==> config.mk <==
export PLATFORM = asap7
export DESIGN_NAME = scsi_xfer_ctrl
export DESIGN_NICKNAME = d
export VERILOG_FILES = /design/src/rtl/scsi_xfer_pkg.sv /design/src/rtl/scsi_xfer_ctrl_xfer_timer.sv /design/src/rtl/scsi_xfer_ctrl.sv
export SDC_FILE = /design/constraint.sdc
export NUM_CORES = 1
export LEC_CHECK = 0
export BUFFER_PORTS_ARGS = -buffer_cell BUFx2_ASAP7_75t_R
export CORE_MARGIN = 3
export CORE_UTILIZATION = 50
export CORNER = WC
export CTS_CLUSTER_DIAMETER = 40
export DETAILED_ROUTE_END_ITERATION = 8
export PLACE_DENSITY = 0.73
export RECOVER_POWER = 50
export SYNTH_ARGS = -nofsm -noshare
export SYNTH_HDL_FRONTEND = slang
export SYNTH_SLANG_ARGS = --single-unit
==> constraint.sdc <==
# times in ps, capacitances in fF
create_clock -name CLK -period 690 [get_ports CLK]
set_input_delay 34.5 -clock CLK [delete_from_list [all_inputs] [get_ports CLK]]
set_output_delay 34.5 -clock CLK [all_outputs]
set_load 2 [all_outputs]
==> src/rtl/scsi_xfer_pkg.sv <==
// Shared types and constants for the SCSI-side byte transfer sequencer.
package scsi_xfer_pkg;

    typedef enum logic [2:0] {
        ST_IDLE,
        ST_STROBE,
        ST_HOLD,
        ST_ADV,
        ST_FLUSHW
    } xfer_state_t;

    localparam logic DIR_S2F = 1'b0;
    localparam logic DIR_F2S = 1'b1;

    localparam logic [1:0] LANE_MSB = 2'd0;
    localparam logic [1:0] LANE_LSB = 2'd3;

    localparam int TMR_W = 8;

    // Byte lane pointer advances modulo 4, MSB lane first.
    function automatic logic [1:0] lane_next(input logic [1:0] bo);
        return bo + 2'd1;
    endfunction

endpackage

==> src/rtl/scsi_xfer_ctrl_xfer_timer.sv <==
// Loadable down counter timing the strobe and hold phases of each byte.
module xfer_timer
    import scsi_xfer_pkg::*;
#(
    parameter int W = TMR_W
) (
    input  logic         clk,
    input  logic         srst,
    input  logic         load,
    input  logic [W-1:0] load_val,
    output logic         done
);

    logic [W-1:0] cnt_reg;

    always_ff @(posedge clk) begin
        if (srst) begin
            cnt_reg <= '0;
        end else if (load) begin
            cnt_reg <= load_val;
        end else if (cnt_reg != '0) begin
            cnt_reg <= cnt_reg - W'(1);
        end
    end

    assign done = (cnt_reg == '0);

endmodule

==> src/rtl/scsi_xfer_ctrl.sv <==
// SCSI byte handshake sequencer: SDREQ/SDACK, SIOR/SIOW strobes, lane steering
// and longword packing/unpacking towards the FIFO.
module scsi_xfer_ctrl
    import scsi_xfer_pkg::*;
#(
    parameter int STROBE_CYC = 3,
    parameter int HOLD_CYC   = 1,
    parameter int BCNT_W     = 24
) (
    input  logic              CLK,
    input  logic              RST,
    input  logic              DMAENA,
    input  logic              DMADIR,
    input  logic              SDREQ,
    input  logic              FIFOFULL,
    input  logic              FIFOEMPTY,
    input  logic              FLUSH,
    input  logic              CLRCNT,
    output logic              SDACK,
    output logic              SIOR,
    output logic              SIOW,
    output logic              S2F,
    output logic              F2S,
    output logic              BO0,
    output logic              BO1,
    output logic              INCFIFO,
    output logic              DECFIFO,
    output logic              FLUSH_DONE,
    output logic              BUSY,
    output logic [BCNT_W-1:0] BCNT
);

    localparam logic [TMR_W-1:0] STROBE_LD = TMR_W'(STROBE_CYC - 1);
    localparam logic [TMR_W-1:0] HOLD_LD   = TMR_W'(HOLD_CYC - 1);

    xfer_state_t       state_reg;
    logic [1:0]        bo_reg;
    logic              dir_reg;
    logic [BCNT_W-1:0] bcnt_reg;

    logic              fifo_ok;
    logic              dir_mismatch;
    logic              start_byte;
    logic              tmr_load;
    logic [TMR_W-1:0]  tmr_val;
    logic              tmr_done;

    // A pending partial word belongs to the direction latched at its last byte.
    assign fifo_ok      = (DMADIR == DIR_S2F) ? ((bo_reg != LANE_LSB) || !FIFOFULL) : !FIFOEMPTY;
    assign dir_mismatch = (bo_reg != LANE_MSB) && (DMADIR != dir_reg);
    assign start_byte   = (state_reg == ST_IDLE) && !FLUSH && DMAENA && SDREQ
                          && fifo_ok && !dir_mismatch;
    assign tmr_load     = start_byte || ((state_reg == ST_STROBE) && tmr_done);
    assign tmr_val      = start_byte ? STROBE_LD : HOLD_LD;

    xfer_timer #(.W(TMR_W)) u_timer (
        .clk      (CLK),
        .srst     (RST),
        .load     (tmr_load),
        .load_val (tmr_val),
        .done     (tmr_done)
    );

    always_ff @(posedge CLK) begin
        if (RST) begin
            state_reg  <= ST_IDLE;
            bo_reg     <= LANE_MSB;
            dir_reg    <= DIR_S2F;
            bcnt_reg   <= '0;
            SDACK      <= 1'b0;
            SIOR       <= 1'b0;
            SIOW       <= 1'b0;
            S2F        <= 1'b0;
            F2S        <= 1'b0;
            INCFIFO    <= 1'b0;
            DECFIFO    <= 1'b0;
            FLUSH_DONE <= 1'b0;
            BUSY       <= 1'b0;
        end else begin
            INCFIFO    <= 1'b0;
            DECFIFO    <= 1'b0;
            FLUSH_DONE <= 1'b0;

            if (CLRCNT) begin
                bcnt_reg <= '0;
            end else if ((state_reg == ST_HOLD) && tmr_done) begin
                bcnt_reg <= bcnt_reg + BCNT_W'(1);
            end

            case (state_reg)
                ST_IDLE: begin
                    if (FLUSH) begin
                        if (bo_reg == LANE_MSB) begin
                            FLUSH_DONE <= 1'b1;
                        end else if (DMADIR == DIR_S2F) begin
                            state_reg <= ST_FLUSHW;
                            BUSY      <= 1'b1;
                        end else begin
                            DECFIFO    <= 1'b1;
                            bo_reg     <= LANE_MSB;
                            FLUSH_DONE <= 1'b1;
                        end
                    end else if (start_byte) begin
                        state_reg <= ST_STROBE;
                        BUSY      <= 1'b1;
                        SDACK     <= 1'b1;
                        dir_reg   <= DMADIR;
                        SIOR      <= (DMADIR == DIR_S2F);
                        SIOW      <= (DMADIR == DIR_F2S);
                        S2F       <= (DMADIR == DIR_S2F);
                        F2S       <= (DMADIR == DIR_F2S);
                    end else if (dir_mismatch) begin
                        bo_reg <= LANE_MSB;
                    end
                end
                ST_STROBE: begin
                    if (tmr_done) begin
                        state_reg <= ST_HOLD;
                        SIOR      <= 1'b0;
                        SIOW      <= 1'b0;
                    end
                end
                ST_HOLD: begin
                    if (tmr_done) begin
                        state_reg <= ST_ADV;
                        SDACK     <= 1'b0;
                        bo_reg    <= lane_next(bo_reg);
                        if (bo_reg == LANE_LSB) begin
                            INCFIFO <= (dir_reg == DIR_S2F);
                            DECFIFO <= (dir_reg == DIR_F2S);
                        end
                    end
                end
                ST_ADV: begin
                    state_reg <= ST_IDLE;
                    BUSY      <= 1'b0;
                    S2F       <= 1'b0;
                    F2S       <= 1'b0;
                end
                ST_FLUSHW: begin
                    if (!FIFOFULL) begin
                        state_reg  <= ST_IDLE;
                        BUSY       <= 1'b0;
                        INCFIFO    <= 1'b1;
                        bo_reg     <= LANE_MSB;
                        FLUSH_DONE <= 1'b1;
                    end
                end
                default: begin
                    state_reg <= ST_IDLE;
                    BUSY      <= 1'b0;
                    SDACK     <= 1'b0;
                    SIOR      <= 1'b0;
                    SIOW      <= 1'b0;
                    S2F       <= 1'b0;
                    F2S       <= 1'b0;
                end
            endcase
        end
    end

    assign {BO1, BO0} = bo_reg;
    assign BCNT       = bcnt_reg;

endmodule
==> asap7_excerpts/config.mk <==
# Excerpt of asap7/config.mk
# A value set with ?= is a default, which the design's own settings replace.
export DONT_USE_CELLS          = *x1p*_ASAP7* *xp*_ASAP7*
export DONT_USE_CELLS          += SDF* ICG*
export IO_PLACER_H             ?= M4
export IO_PLACER_V             ?= M5
export PLACE_DENSITY ?= 0.60
export MIN_ROUTING_LAYER       ?= M2
export MIN_CLK_ROUTING_LAYER   ?= M4
export MAX_ROUTING_LAYER       ?= M7
==> asap7_excerpts/tech.lef <==
# Excerpt of asap7/lef/asap7_tech_1x_201209.lef
LAYER M1
  TYPE ROUTING ;
  DIRECTION VERTICAL ;
  PITCH 0.036 ;
  WIDTH 0.018 ;
END M1
LAYER M2
  TYPE ROUTING ;
  DIRECTION HORIZONTAL ;
  WIDTH 0.018 ;
  PITCH 0.045 0.036 ;
END M2
LAYER M3
  TYPE ROUTING ;
  DIRECTION VERTICAL ;
  PITCH 0.036 ;
  WIDTH 0.018 ;
END M3
LAYER M4
  TYPE ROUTING ;
  DIRECTION HORIZONTAL ;
  PITCH 0.048 ;
  WIDTH 0.024 ;
END M4
LAYER M5
  TYPE ROUTING ;
  DIRECTION VERTICAL ;
  PITCH 0.048 ;
  WIDTH 0.024 ;
END M5
LAYER M6
  TYPE ROUTING ;
  DIRECTION HORIZONTAL ;
  PITCH 0.064 ;
  WIDTH 0.032 ;
END M6
LAYER M7
  TYPE ROUTING ;
  DIRECTION VERTICAL ;
  PITCH 0.064 ;
  WIDTH 0.032 ;
  TYPE ROUTING ;
  DIRECTION VERTICAL ;
END M7
# Excerpt of asap7/lef/asap7sc7p5t_28_R_1x_220121a.lef
SITE asap7sc7p5t
  CLASS CORE ;
  SIZE 0.054 BY 0.270 ;
END asap7sc7p5t
==> asap7_excerpts/setRC.tcl <==
# Excerpt of asap7/setRC.tcl
# kohm/um and fF/um, for estimates until the routed wires are extracted.
set_layer_rc -layer M2 -resistance 4.62311E-02 -capacitance 1.84542E-01
set_layer_rc -layer M3 -resistance 3.63251E-02 -capacitance 1.53955E-01
set_layer_rc -layer M4 -resistance 2.03083E-02 -capacitance 1.89434E-01
set_layer_rc -layer M5 -resistance 1.93005E-02 -capacitance 1.71593E-01
set_layer_rc -layer M6 -resistance 1.18619E-02 -capacitance 1.76146E-01
set_layer_rc -layer M7 -resistance 1.25311E-02 -capacitance 1.47030E-01
set_wire_rc -signal -resistance 3.23151E-02 -capacitance 1.73323E-01
set_wire_rc -clock -resistance 5.13971E-02 -capacitance 1.44549E-01
==> asap7_excerpts/cells.lib <==
/* An excerpt, not the whole library; the values are those that the flow read. Cells: for some kinds
   of gate, the type with the most instances after synthesis of the first run. It also covers part
   of the worst setup path after layout of the first run. Delay tables are given for some arcs of
   that path. The other tables are samples, cut to their first index points. Units and nominal
   conditions, the same in each file, are given once. Other cells, attributes and tables are
   omitted. */
/* asap7/lib/NLDM/asap7sc7p5t_AO_RVT_SS_nldm_211120.lib.gz */
library (asap7sc7p5t_AO_RVT_SS_nldm_211120) {
  delay_model : table_lookup;
  capacitive_load_unit (1,ff);
  leakage_power_unit : "1pW";
  time_unit : "1ps";
  voltage_unit : "1V";
  nom_temperature : 100;
  nom_voltage : 0.63;
  operating_conditions (PVT_0P63V_100C) {
    process : 1;
    temperature : 100;
    voltage : 0.63;
  }
  cell (AO21x1_ASAP7_75t_R) {
    area : 0.08748;
    leakage_power () {
      value : 1595.57;
    }
    pin (Y) {
      direction : output;
      function : "(A1 * A2) + (B)";
      max_capacitance : 46.08;
    }
    pin (A1) {
      direction : input;
      capacitance : 0.514506;
      rise_capacitance : 0.514506;
      fall_capacitance : 0.50706;
    }
    pin (A2) {
      direction : input;
      capacitance : 0.528252;
      rise_capacitance : 0.528014;
      fall_capacitance : 0.528252;
    }
    pin (B) {
      direction : input;
      capacitance : 0.529141;
      rise_capacitance : 0.525341;
      fall_capacitance : 0.529141;
    }
  }
}
/* asap7/lib/NLDM/asap7sc7p5t_INVBUF_RVT_SS_nldm_220122.lib.gz */
library (asap7sc7p5t_INVBUF_RVT_SS_nldm_211120) {
  cell (INVx1_ASAP7_75t_R) {
    area : 0.04374;
    leakage_power () {
      value : 707.158;
    }
    pin (Y) {
      direction : output;
      function : "!A";
      max_capacitance : 46.08;
    }
    pin (A) {
      direction : input;
      capacitance : 0.578766;
      rise_capacitance : 0.578766;
      fall_capacitance : 0.578112;
    }
  }
}
/* asap7/lib/NLDM/asap7sc7p5t_OA_RVT_SS_nldm_211120.lib.gz */
library (asap7sc7p5t_OA_RVT_SS_nldm_211120) {
  lu_table_template (delay_template_7x7_x1) {
    variable_1 : input_net_transition;
    variable_2 : total_output_net_capacitance;
  }
  cell (OA21x2_ASAP7_75t_R) {
    area : 0.10206;
    pin (Y) {
      direction : output;
      function : "(A1 * B) + (A2 * B)";
      max_capacitance : 92.16;
      timing () {
        related_pin : "A2";
        timing_sense : positive_unate;
        timing_type : combinational;
        cell_rise (delay_template_7x7_x1) {
          index_1 ("5, 10, 20, 40, 80, 160, 320");
          index_2 ("1.44, 2.88, 5.76, 11.52, 23.04, 46.08, 92.16");
          values ( \
            "29.5848, 35.3592, 45.4641, 64.3641, 101.466, 175.329, 322.85", \
            "31.1378, 36.9426, 47.0642, 66.0335, 103.02, 176.994, 324.393", \
            "34.4244, 40.1702, 50.2731, 69.1992, 106.305, 180.182, 327.698", \
            "40.7443, 46.4653, 56.5357, 75.4078, 112.544, 186.43, 333.962", \
            "50.5105, 56.3339, 66.6191, 85.5884, 122.577, 196.467, 344.012", \
            "64.0367, 69.9439, 80.5234, 99.415, 136.62, 210.302, 357.714", \
            "82.2653, 89.0499, 99.8085, 118.842, 156.047, 230.186, 377.94" \
          );
        }
      }
    }
    pin (A1) {
      direction : input;
      capacitance : 0.513005;
      rise_capacitance : 0.508331;
      fall_capacitance : 0.513005;
    }
    pin (A2) {
      direction : input;
      capacitance : 0.542924;
      rise_capacitance : 0.542924;
      fall_capacitance : 0.542145;
    }
    pin (B) {
      direction : input;
      capacitance : 0.531608;
      rise_capacitance : 0.531608;
      fall_capacitance : 0.525547;
    }
  }
}
/* asap7/lib/NLDM/asap7sc7p5t_SEQ_RVT_SS_nldm_220123.lib */
library (asap7sc7p5t_SEQ_RVT_SS_nldm_220123) {
  lu_table_template (delay_template_7x7) {
    variable_1 : input_net_transition;
    variable_2 : total_output_net_capacitance;
  }
  power_lut_template (passive_power_template_7x1) {
    variable_1 : input_transition_time;
  }
  cell (DFFHQNx1_ASAP7_75t_R) {
    area : 0.2916;
    leakage_power () {
      value : 3148.24;
    }
    pin (QN) {
      direction : output;
      function : "IQN";
      max_capacitance : 46.08;
      timing () {
        related_pin : "CLK";
        timing_sense : non_unate;
        timing_type : rising_edge;
        cell_rise (delay_template_7x7) {
          index_1 ("5, 10, 20, 40, 80, 160, 320");
          index_2 ("0.72, 1.44, 2.88, 5.76, 11.52, 23.04, 46.08");
          values ( \
            "68.8935, 76.5347, 89.0468, 110.158, 148.157, 222.098, 369.315", \
            "70.7005, 78.3365, 90.8545, 111.962, 149.964, 223.905, 371.122", \
            "74.3807, 82.0118, 94.5251, 115.641, 153.635, 227.579, 374.803", \
            "81.1795, 88.81, 101.323, 122.435, 160.434, 234.392, 381.591", \
            "91.51, 99.1698, 111.686, 132.8, 170.79, 244.732, 391.961", \
            "106.218, 113.873, 126.389, 147.51, 185.513, 259.439, 406.666", \
            "126.752, 134.408, 146.944, 168.06, 206.058, 280.033, 427.459" \
          );
        }
      }
    }
    pin (CLK) {
      direction : input;
      capacitance : 0.446638;
      rise_capacitance : 0.446567;
      fall_capacitance : 0.446638;
      internal_power () {
        when : "(!D * !QN)";
        fall_power (passive_power_template_7x1) {
          index_1 ("5, 10");
          values ( \
            "0.451302, 0.449199" \
          );
        }
      }
    }
    pin (D) {
      direction : input;
      capacitance : 0.524726;
      rise_capacitance : 0.524726;
      fall_capacitance : 0.518657;
    }
    ff (IQN,IQNN) {
      clocked_on : "CLK";
      next_state : "!D";
    }
  }
}
/* asap7/lib/NLDM/asap7sc7p5t_SIMPLE_RVT_SS_nldm_211120.lib.gz */
library (asap7sc7p5t_SIMPLE_RVT_SS_nldm_211120) {
  cell (AND3x1_ASAP7_75t_R) {
    area : 0.08748;
    leakage_power () {
      value : 1507.8;
    }
    pin (Y) {
      direction : output;
      function : "(A * B * C)";
      max_capacitance : 46.08;
    }
    pin (A) {
      direction : input;
      capacitance : 0.548668;
      rise_capacitance : 0.547046;
      fall_capacitance : 0.548668;
    }
    pin (B) {
      direction : input;
      capacitance : 0.511133;
      rise_capacitance : 0.511133;
      fall_capacitance : 0.501984;
    }
    pin (C) {
      direction : input;
      capacitance : 0.510343;
      rise_capacitance : 0.510343;
      fall_capacitance : 0.499426;
    }
  }
}
# [Yosys cells after proc, flatten, opt, wreduce, memory -nomap -nowiden]
# Index checks and enable logic that the tools add are counted.
[totals] ff_bits=47 input_bits=9
[op_classes] add_sub_neg=3 eq_ne=18 mux=50 bitwise_logic=7 reduce_logical=33
[op_table] cell="$add 24x1->24 const B" n=1
[op_table] cell="$mux 1" n=22
[op_table] cell="$mux 3" n=7
[op_table] cell="$ne 3x3->1 const B" n=6
[op_table] cell="$mux 2" n=8
[op_table] cell="$mux 8" n=2
[op_table] cell="$ne 2x2->1 const B" n=6
[op_table] cell="$pmux 1 s3" n=4
[op_table] cell="$pmux 3 s4" n=1
[op_table] cell="$pmux 1 s2" n=5
[op_table] cell="$reduce_or 3->1" n=3
[op_table] cell="$logic_and 1x1->1" n=8
[op_table] cell="$logic_not 8->1" n=1
[op_table] cell="$reduce_and 4->1" n=2
[op_table] cell="$reduce_bool 8->1" n=1
[op_table] cell="$sub 8x1->8 const B" n=1
[op_table] cell="$not 1->1" n=7
[op_table] cell="$reduce_and 7->1" n=1
[op_table] cell="$eq 3x2->1 const B" n=2
[op_table] cell="$pmux 2 s3" n=1
[op_table] cell="$reduce_and 3->1" n=2
[op_table] cell="$reduce_and 6->1" n=1
[op_table] cell="$reduce_and 5->1" n=1
[op_table] cell="$logic_not 1->1" n=4
[op_table] cell="other kinds (11)" n=14

# [Logic depth before layout (Yosys ltp)]
# Gate-level depths: netlist of the first run.
[depth] word_depth=9 mapped_depth=8 depth_no_buf=5

# [Modules after synthesis]
# A second synthesis of the first run with hierarchy kept.
[unflattened] cells_unflattened=326 hier_area_um2=39.570
[by_module_without_submodules] mod="scsi_xfer_ctrl" n_inst=1 cells_per_inst=272 area_per_inst_um2=32.295 seq_area_each_um2=11.372
[by_module_without_submodules] mod="xfer_timer" n_inst=1 cells_per_inst=54 area_per_inst_um2=7.275 seq_area_each_um2=2.333

# [Worst setup path after synthesis of the first run]
# Ideal clock, no wire load.
[synth_timing] path_type="register to register" startpoint="reg u_timer.cnt_reg[1]" endpoint="reg bcnt_reg[21], in the netlist BCNT[21]" arrival_time_ps=412.5 t_required_ps=660.9 path_slack_ps=248.4 stages_incl_launch_ff=7 n_path_buf=1 synth_period_minus_slack_ps=441.6 cell_sequence="DFFHQNx1 > AND5x2 > AND4x1 > BUFx6f > AND5x2 > AO21x1 > AND3x2"
[synth_via] elab_chain_len=2
[synth_rtl] item="start, declared" line="scsi_xfer_ctrl_xfer_timer.sv:14" source="logic [W-1:0] cnt_reg;"
[synth_rtl] item="start signal, assigned" line="scsi_xfer_ctrl_xfer_timer.sv:20" source="cnt_reg <= load_val;"
[synth_rtl] item="start signal, assigned" line="scsi_xfer_ctrl_xfer_timer.sv:22" source="cnt_reg <= cnt_reg - W'(1);"
[synth_rtl] item="$logic_not 8->1" line="scsi_xfer_ctrl_xfer_timer.sv:26" source="assign done = (cnt_reg == '0);"
[synth_rtl] item="$logic_and 1x1->1" line="scsi_xfer_ctrl.sv:86" source="end else if ((state_reg == ST_HOLD) && tmr_done) begin"
[synth_rtl] item="end signal, assigned" line="scsi_xfer_ctrl.sv:87" source="bcnt_reg <= bcnt_reg + BCNT_W'(1);"
[synth_rtl] item="end, declared" line="scsi_xfer_ctrl.sv:39" source="logic [BCNT_W-1:0] bcnt_reg;"
# Every way passes these cells.
# A chain may end at the register's enable or synchronous reset.

# [Worst setup path after layout of the first run]
[layout_timing] startpoint="reg u_timer.cnt_reg[0]" endpoint="reg bcnt_reg[17], in the netlist BCNT[17]"
# The elaborated chain is that of the path after synthesis.

# [The excerpt's cells in the synthesized netlist of the first run]
[synth_cell_usage] cell_type="INVx1" n=49 area_um2=2.143
[synth_cell_usage] cell_type="DFFHQNx1" n=47 area_um2=13.705
[synth_cell_usage] cell_type="AND3x1" n=21 area_um2=1.837
[synth_cell_usage] cell_type="AO21x1" n=17 area_um2=1.487
[synth_cell_usage] cell_type="OA21x2" n=9 area_um2=0.919
[synth_cell_usage] cell_type="other types (32)" n=165 area_um2=18.196
[synth_cell_usage] cell_type="total" n=308 area_um2=38.287

# [Slew, load and delay along the final worst setup path of the first run]
# Extracted parasitics: loads include the wires, and delays are computed at the effective capacitance, not at the whole load.
[layout_launch] path_type="register to register" launch_clock_arrival_ps=81.8
[layout_path_arcs] cell_type="DFFHQNx1" arc="CLK -> QN" edges="rise -> rise" input_wire_delay_ps=0.0 input_transition_ps=60.1 load_fF=5.36 cell_delay_ps=124.5
[layout_path_arcs] cell_type="AND5x1" arc="A -> Y" edges="rise -> rise" input_wire_delay_ps=0.4 input_transition_ps=94.4 load_fF=5.92 cell_delay_ps=106.3
[layout_path_arcs] cell_type="AND4x1" arc="D -> Y" edges="rise -> rise" input_wire_delay_ps=0.9 input_transition_ps=100.7 load_fF=8.28 cell_delay_ps=110.4
[layout_path_arcs] cell_type="AND3x1" arc="C -> Y" edges="rise -> rise" input_wire_delay_ps=2.4 input_transition_ps=133.5 load_fF=6.21 cell_delay_ps=92.5
[layout_path_arcs] cell_type="AND3x1" arc="C -> Y" edges="rise -> rise" input_wire_delay_ps=0.5 input_transition_ps=100.4 load_fF=0.67 cell_delay_ps=49.3
[layout_path_arcs] cell_type="OA21x2" arc="A2 -> Y" edges="rise -> rise" input_wire_delay_ps=0.1 input_transition_ps=20.8 load_fF=0.61 cell_delay_ps=31.4
[layout_capture] arrival_time_ps=600.3 t_required_ps=752.2 path_slack_ps=152.0

==> impl_metrics.toml, run 1 <==
[timing]
finalCritPeriodShare_pct = 77.97
hold_ws_ps = 15.95
max_freq_mhz = 1859
worst_pin_slew_ps = 233.7
setup_tns_ps = 0
max_slew_margin_pct = 26.97
fin_crit_ps = 538.0
grt_setup_unrepaired = "no"
skew_ps = 8.809
final_hold_viol_count = 0
worst_slack_ps = 152.0
setup_viol_count_final = 0
slew_viol_final = 0

[yosys]
yosysTopAreaCellShare_pct = 35.80
synthesis.area_um2 = 38.29
yosys.area_share.simple_pct = 32.10
ys_seq_area_share_pct = 35.80
yosys_warnings = 1
synth_most_common_cell = "INVx1"
synth_largest_area_cell = "DFFHQNx1"
synth.area.top_cells = "DFFHQNx1, INVx1, AND3x1"
synth_nets = 317
synth-compound-area-share_pct = 16.98
async_flop_share_pct = 0
synthXorXnorAreaFrac_pct = 5.065
syn_inst = 308
synthFlopType = "DFFHQNx1"
yosys.area_share.adder_pct = 0
synth_comb_area_leader = "simple AND/OR/NAND/NOR gates"
synthTopCellsByCount = "INVx1, DFFHQNx1, AND3x1"
ys_ff_latch = 47
syn_avg_cell_area_um2 = 0.1243
synth_cell_types = 37

[layout]
drive_gt1_share_pct = 34.58
num-nets-final = 355
syn2layout_area_growth_pct = 10.93
largest_reg_flops = 24
finalInstanceArea_um2 = 42.47
antenna_cells = 0
fillerInstances = 433

[floorplanning]
rows = 31
start_util_pct = 52.61
die_y_um = 14.75
ios = 44
die_x_um = 14.75
core_region_area_um2 = 72.77
dieArea_um2 = 217.6

[detailed_routing]
drt-total-wl_um = 742
antenna_left = 0
drt_pass1_iterations = 4
post_drt_wl_per_cell_um = 1.814
vias_per_cell = 6.501
route.detailed.drc = 0
vias = 2659
drt_iter0_drc = 61

[flow_run]
drv_cap = 0

[status]
outcome = "finished, final reports clean"

[worst_setup_path]
timing.critical_path.mode_cell = "AND3x1"
cp.required_ps = 752
worstPathMaxFanout = 10
crit_slowest_cell = "DFFHQNx1"
crit_buf_inv = 0
critical_path_class = "flip-flop to flip-flop"
cp_cell_sequence = "AND5x1 > AND4x1 > AND3x1 > AND3x1 > OA21x2"
max_stage_delay_ps = 125
endpoint_kind = "flip-flop"
start_kind = "flip-flop"
cpLargestDelayFamily = "simple AND/OR/NAND/NOR gates"
cp_data_arrival_time_ps = 600

[global_route]
grt_max_degree = 24
grt_pass1_vias = 2423
grt_overflow = 0
track_usage_pct = 4.112
grt_pass1_wl_um = 1167

[cts]
clk_pin_slew_worst_paths_ps = 62
clkSinkCount = 47
clock_path_buffers = 2
post_cts_resized = 0
cts_buffers = 5
cts_setup_buffers = 0
holdBufCountCts = 5
clkLatencyLatePin_ps = 83
cts_tree = "built"
htreeDepth = 2
clock-root-buffer = "BUFx2"

[pwr]
p_leak_nw = 559.5
ir_drop_v = 0.001469
power_w = 0.0001882
power_density_mw_per_mm2 = 4432

[placement]
portBuffers = 43
dp_hpwl_um = 593.8
place_area_um2 = 41.58
routabilityCongestion = 0.5371
preCtsSetupSlack_ps = 190.3

[min_path]
hold_path_class = "input pin to flip-flop"
[worst paths after layout]
kind,from,slack (ps),end,depth (start not counted)
min,RST,16,bo_reg[0],3
max,u_timer.cnt_reg[0],152,BCNT[17],5
max reg2reg,u_timer.cnt_reg[0],152,BCNT[17],5
min reg2reg,BCNT[7],85,BCNT[7],1
[through the flow]
stage | utilization (%) | std cells
floorplan | - | 308
global placement | 57.14 | 396
detailed placement | 57.14 | 396
CTS | 58.63 | 409
global route | 58.37 | 409
finish | 58.37 | 409
[cells by family (layout without fill, tap and decap cells)]
group,Yosys count,in the layout
buffers and inverters,67,106
AO/OA/AOI/OAI,58,58
flip-flops,47,47
AND/OR/NAND/NOR,124,124
XOR/XNOR,12,12
[per-layer routing]
metal  wire length [um]  global-route usage, %  part of all wire (%)
M2                  313                  9.543                    42
M6                    0                      0                     0
M4                   58                  1.451                   7.8
M7                    0                      0                     0
M5                   23                  1.064                   3.1
M3                  345                  7.828                    46
[final cells by class]
| type | instances | area (um^2) | area share, % |
|---|---|---|---|
| Timing Repair Buffer | 48 | 3.499 | 8.239 |
| Sequential cell | 47 | 13.71 | 32.27 |
| Multi-Input combinational cell | 194 | 20.56 | 48.40 |
| Tap cell | 62 | 1.808 | 4.257 |
| Clock buffer | 8 | 0.7144 | 1.682 |
| Inverter | 50 | 2.187 | 5.149 |
[power breakdown]
group	leakage [nW]	switching (W)	internal, W
Combinational	428	0.0000362	0.0000347
Sequential	121	0.00000835	0.0000766
Clock	10.8	0.0000191	0.0000128
Total	559	0.0000636	0.000124
[worst reg2reg max path, stage delays in order (launching register included)]
cell and delay [ps]:
DFFHQNx1 125, AND5x1 107, AND4x1 111, AND3x1 95
AND3x1 50, OA21x2 31
[layout by cell type (no fill, tap or decap), types with 2 or more instances in the layout]
cell | synthesis | routed
AND2x2 | 18 | 18
AND3x1 | 21 | 21
AND3x2 | 2 | 2
AND4x1 | 7 | 7
AND4x2 | 2 | 2
AND5x1 | 5 | 6
AO21x1 | 17 | 17
AO32x1 | 2 | 2
AOI21x1 | 9 | 9
BUFx2 | 9 | 55
DFFHQNx1 | 47 | 47
INVx1 | 49 | 50
NAND2x1 | 17 | 17
NAND3x1 | 3 | 3
NOR2x1 | 14 | 14
OA211x2 | 8 | 8
OA21x2 | 9 | 9
OAI21x1 | 8 | 8
OR2x2 | 7 | 7
OR2x4 | 2 | 2
OR3x1 | 9 | 9
OR4x1 | 6 | 6
OR5x1 | 6 | 6
XNOR2x2 | 11 | 11
(Power assumes the default switching activity.)
==> run 2: changes to the inputs <==
==> constraint.sdc (replaced) <==
# times in ps, capacitances in fF
create_clock -name CLK -period 505 [get_ports CLK]
set_input_delay 25.25 -clock CLK [delete_from_list [all_inputs] [get_ports CLK]]
set_output_delay 25.25 -clock CLK [all_outputs]
set_load 2 [all_outputs]
==> run 2 against run 1 <==
Against the previous run: sequential share of layout area shrank 1.3 points; die area is the same; utilization grew 2.5 points; critical endpoint unchanged; maximum frequency grew 15%.
==> impl_metrics.toml, run 2 (same netlist as run 1, synthesis figures left out) <==
[detailed_routing]
wl_m4_um = 59
drt-total-wl_um = 763
post_drt_wl_per_cell_um = 1.808
wl_m2_um = 327
dr_wl_m3_um = 348
drt_iter0_drc = 48
vias = 2749
antenna_left = 0
vias_per_cell = 6.514
route.detailed.drc = 0
drt_pass1_iterations = 3

[placement]
place_area_um2 = 42.46
routabilityCongestion = 0.5408
dpl.cell_count = 408
dp_hpwl_um = 599.5
portBuffers = 43

[global_route]
grt_max_degree = 24
grt_overflow = 0
grt_pass1_wl_um = 1210
grt_pass1_vias = 2535
track_usage_pct = 4.188

[layout]
fillerInstances = 409
seq_area_um2 = 13.71
multi_input_area_um2 = 20.73
syn2layout_area_growth_pct = 15.77
final_cell_mix = "BUFx2, INVx1, DFFHQNx1"
fin_util_pct = 60.91
drive_gt1_share_pct = 37.22
finalInstanceArea_um2 = 44.32
final_common_cell = "BUFx2"
antenna_cells = 0
num-nets-final = 368
largest_reg_flops = 24
layout.cells.non_filler = 422

[floorplanning]
start_util_pct = 52.61
die_y_um = 14.75
core_region_area_um2 = 72.77
ios = 44
die_x_um = 14.75
rows = 31
dieArea_um2 = 217.6

[cts]
clock_path_buffers = 2
clkSinkCount = 47
htreeDepth = 2
cts_buffers = 5
holdBufCountCts = 6
clk_pin_slew_worst_paths_ps = 65
clock-root-buffer = "BUFx2"
cts_setup_buffers = 0
post_cts_resized = 0
cts_tree = "built"
clkLatencyLatePin_ps = 86

[worst_setup_path]
cpLargestDelayFamily = "simple AND/OR/NAND/NOR gates"
endpoint_kind = "flip-flop"
critical_path_class = "flip-flop to flip-flop"
crit_buf_inv = 0
cp_cell_sequence = "AND5x2 > AND4x1 > AND3x1 > AND3x1 > OA21x2"
start_kind = "flip-flop"
cp_data_arrival_time_ps = 535
rrSetupSlack_ps = 36
worstRegToRegCells = 5
worstPathMaxFanout = 10
timing.critical_path.mode_cell = "AND3x1"
max_stage_delay_ps = 107
cp.required_ps = 571
reg2reg_from = "u_timer.cnt_reg[2]"
timing.rr.end = "BCNT[17]"
crit_slowest_cell = "DFFHQNx1"

[pwr]
ir_drop_v = 0.002126
p_leak_nw = 595.8
power_density_mw_per_mm2 = 6707

[flow_run]
drv_cap = 0

[timing]
max_freq_mhz = 2132
worst_pin_slew_ps = 244.3
skew_ps = 10.96
hold_ws_ps = 4.570
setup_tns_ps = 0
slew_viol_final = 0
grt_setup_unrepaired = "no"
setup_viol_count_final = 0
finalCritPeriodShare_pct = 92.87
fin_crit_ps = 469.0
max_slew_margin_pct = 23.67
final_hold_viol_count = 0

[status]
outcome = "finished, final reports clean"

[min_path]
hold_path_class = "input pin to flip-flop"
hold-path-cell-count = 3
holdPathEnd = "SDACK"
hold_path_startpoint = "RST"
## run 2: worst register-to-register path, stage by stage, from the launching register on
cell      delay (ps)
DFFHQNx1         107
AND5x2            66
AND4x1           101
AND3x1            95
AND3x1            51
OA21x2            32
## run 2: worst max-delay path by stage
stage,startpoint,endpoint,slack (ps),cells past startpoint
floorplan,u_timer.cnt_reg[1],BCNT[21],63,6
global placement,u_timer.cnt_reg[2],BCNT[17],51,5
detailed placement,u_timer.cnt_reg[2],BCNT[17],44,5
CTS,u_timer.cnt_reg[2],BCNT[15],38,5
global route,u_timer.cnt_reg[2],BCNT[15],26,5
finish,u_timer.cnt_reg[2],BCNT[17],36,5
## run 2: routing by layer
layer | up-vias | share of wire, % | global-route usage [%]
M1 | 1139 | - | -
M2 | 1426 | 43 | 9.779
M3 | 149 | 46 | 8.037
M4 | 35 | 7.7 | 1.249
M5 | 0 | 3.7 | 1.157
M6 | 0 | 0 | 0
M7 | - | 0 | 0
## run 2: stage by stage
step	power (W)	setup WS, ps
6_report	0.0002973	36.02
3_3_place_gp	0.0002257	50.76
4_1_cts	0.0002985	37.76
3_5_place_dp	0.0002260	43.72
5_1_grt	0.0003073	25.67
2_1_floorplan	0.0002131	63.40
## run 2: area by class of cell
| type | count | area share [%] |
|---|---|---|
| multi-input combinational | 194 | 46.78 |
| tap | 62 | 4.079 |
| inverter | 50 | 4.934 |
| timing repair buffer | 61 | 10.03 |
| clock buffer | 8 | 3.257 |
| sequential | 47 | 30.92 |
## run 2: power by group
| part | internal, W | switching [W] | leakage (nW) |
|---|---|---|---|
| clock network | 0.0000456 | 0.0000285 | 28.8 |
| logic | 0.0000540 | 0.0000572 | 446 |
| registers | 0.000105 | 0.00000669 | 121 |
| total | 0.000204 | 0.0000924 | 596 |
==> run 3: changes to the inputs <==
--- a/config.mk
+++ b/config.mk
@@ -11,6 +11,7 @@
 export CORNER = WC
 export CTS_CLUSTER_DIAMETER = 40
 export DETAILED_ROUTE_END_ITERATION = 8
+export GPL_TIMING_DRIVEN = 0
 export PLACE_DENSITY = 0.73
 export RECOVER_POWER = 50
 export SYNTH_ARGS = -nofsm -noshare
==> run 3 against run 2 <==
Against the previous run: largest cell class unchanged; critical endpoint is now BCNT[20]; combinational power is essentially flat; global-route usage is essentially flat; cell count grew 1.2%; clock skew shrank 0.44 ps; design area is essentially flat; clock power shrank 39%; sequential power is essentially flat; first-iteration DRC count shrank 50%; sequential cell count is the same.
==> impl_metrics.toml, run 3 (same netlist as run 1, synthesis figures left out) <==
[timing]
slew_viol_final = 0
fin_crit_ps = 475.6
finalCritPeriodShare_pct = 94.18
grt_setup_unrepaired = "no"
worst_pin_slew_ps = 121.4
max_freq_mhz = 2103
skew_ps = 10.52
setup_viol_count_final = 0
max_slew_margin_pct = 62.07
final_hold_viol_count = 0
setup_tns_ps = 0

[cts]
htreeDepth = 2
clk_pin_slew_worst_paths_ps = 63
clkLatencyLatePin_ps = 85
post_cts_resized = 0
clkSinkCount = 47
cts_tree = "built"
clock-root-buffer = "BUFx2"
cts_buffers = 5
clock_path_buffers = 2
cts_setup_buffers = 0
holdBufCountCts = 5

[floorplanning]
ios = 44
die_y_um = 14.75
core_region_area_um2 = 72.77
start_util_pct = 52.61
rows = 31
die_x_um = 14.75
dieArea_um2 = 217.6

[worst_setup_path]
critical_path_class = "flip-flop to flip-flop"
reg2reg_from = "u_timer.cnt_reg[1]"
cp.required_ps = 567
endpoint_kind = "flip-flop"
start_kind = "flip-flop"
worstPathMaxFanout = 10
cp_data_arrival_time_ps = 537
crit_start = "u_timer.cnt_reg[1]"

[placement]
dpl.cell_count = 412
portBuffers = 42
dp_hpwl_um = 615
routabilityCongestion = 0.5464

[layout]
final_cell_mix = "BUFx2, INVx1, DFFHQNx1"
antenna_cells = 0
syn2layout_area_growth_pct = 15.80
fillerInstances = 416
drive_gt1_share_pct = 38.08
layout.cells.non_filler = 427
final_common_cell = "BUFx2"
num-nets-final = 373
largest_reg_flops = 24

[pwr]
power_density_mw_per_mm2 = 6116
intPower_w = 0.0001782
sw_frac_of_total_pct = 34.08
ir_drop_v = 0.001955
p_seq_share_pct = 41.7
p_clk_share_pct = 16.8
p_leak_nw = 601.5
p_comb_share_pct = 41.5
switchingPower_w = 0.00009242

[global_route]
grt_pass1_wl_um = 1207
grt_max_degree = 15
track_usage_pct = 4.233
grt_overflow = 0
grt_pass1_vias = 2513

[detailed_routing]
post_drt_wl_per_cell_um = 1.799
route.detailed.drc = 0
vias = 2776
vias_per_cell = 6.501
drt_iter0_drc = 24
antenna_left = 0
drt_pass1_iterations = 2
drt-total-wl_um = 768

[flow_run]
drv_cap = 0

[min_path]
hold_path_startpoint = "FLUSH"
hold_path_class = "input pin to flip-flop"

[status]
outcome = "finished, final reports clean"
==> run 3: cell types whose count changed in the layout (fill, tap and decap cells not counted) <==
cell	previous run	this run
BUFx6f	0	4
BUFx3	0	3
INVx3	0	1
BUFx2	66	64
BUFx24	2	0
BUFx4f	0	1
==> run 3: per-stage QoR <==
step	utilization (%)	total power, W	hold slack, ps	cell area, um^2	setup WS [ps]
after global placement	59.31	0.0002281	69.00	43.16	41.95
after global routing	60.93	0.0002812	8.269	44.34	16.25
final	60.93	0.0002712	7.649	44.34	29.40
after floorplan	-	0.0002131	39.52	38.29	63.40
after detailed placement	59.31	0.0002288	68.76	43.16	40.17
after CTS	60.85	0.0002721	0.2228	44.28	29.03
==> run 3: path summary, 6_finish.rpt <==
check                  end  slack (ps)  depth (start not counted)
setup / recovery  BCNT[20]          29                          6
hold / removal       SDACK           8                          4
setup reg to reg  BCNT[20]          29                          6
hold reg to reg    BCNT[7]          82                          1
==> run 3: area by class of cell <==
cell class / instances / area, um^2 / area share, %
Multi-Input combinational cell: 194 / 20.73 / 46.76
Sequential cell: 47 / 13.71 / 30.91
Timing Repair Buffer: 49 / 3.572 / 8.057
Inverter: 50 / 2.187 / 4.933
Tap cell: 62 / 1.808 / 4.078
Buffer: 17 / 1.575 / 3.551
Clock buffer: 7 / 0.6853 / 1.546
Clock inverter: 1 / 0.07290 / 0.1644
==> run 3: routing by layer <==
metal / global-route usage (%) / wire (um) / vias to the layer above
M6: 0 / 0 / 0
M5: 1.138 / 34 / 0
M4: 1.487 / 65 / 32
M2: 9.636 / 324 / 1456
M3: 8.204 / 343 / 139
M7: 0 / 0 / -
M1: - / - / 1149
==> run 3: critical path, cell delays in order (launching register included) <==
cell,delay (ps)
DFFHQNx1,118
AND5x2,87
AND4x1,57
BUFx6f,36
AND5x2,76
AO21x1,37
AND3x2,40
==> run 3: power groups by stage <==
stage	clock network (W)	registers, W	logic, W
after CTS	0.0000463	0.000113	0.000113
after floorplan	0	0.000116	0.0000970
after detailed placement	0	0.000117	0.000112
after global placement	0	0.000117	0.000111
final	0.0000455	0.000113	0.000113
after global routing	0.0000489	0.000114	0.000118
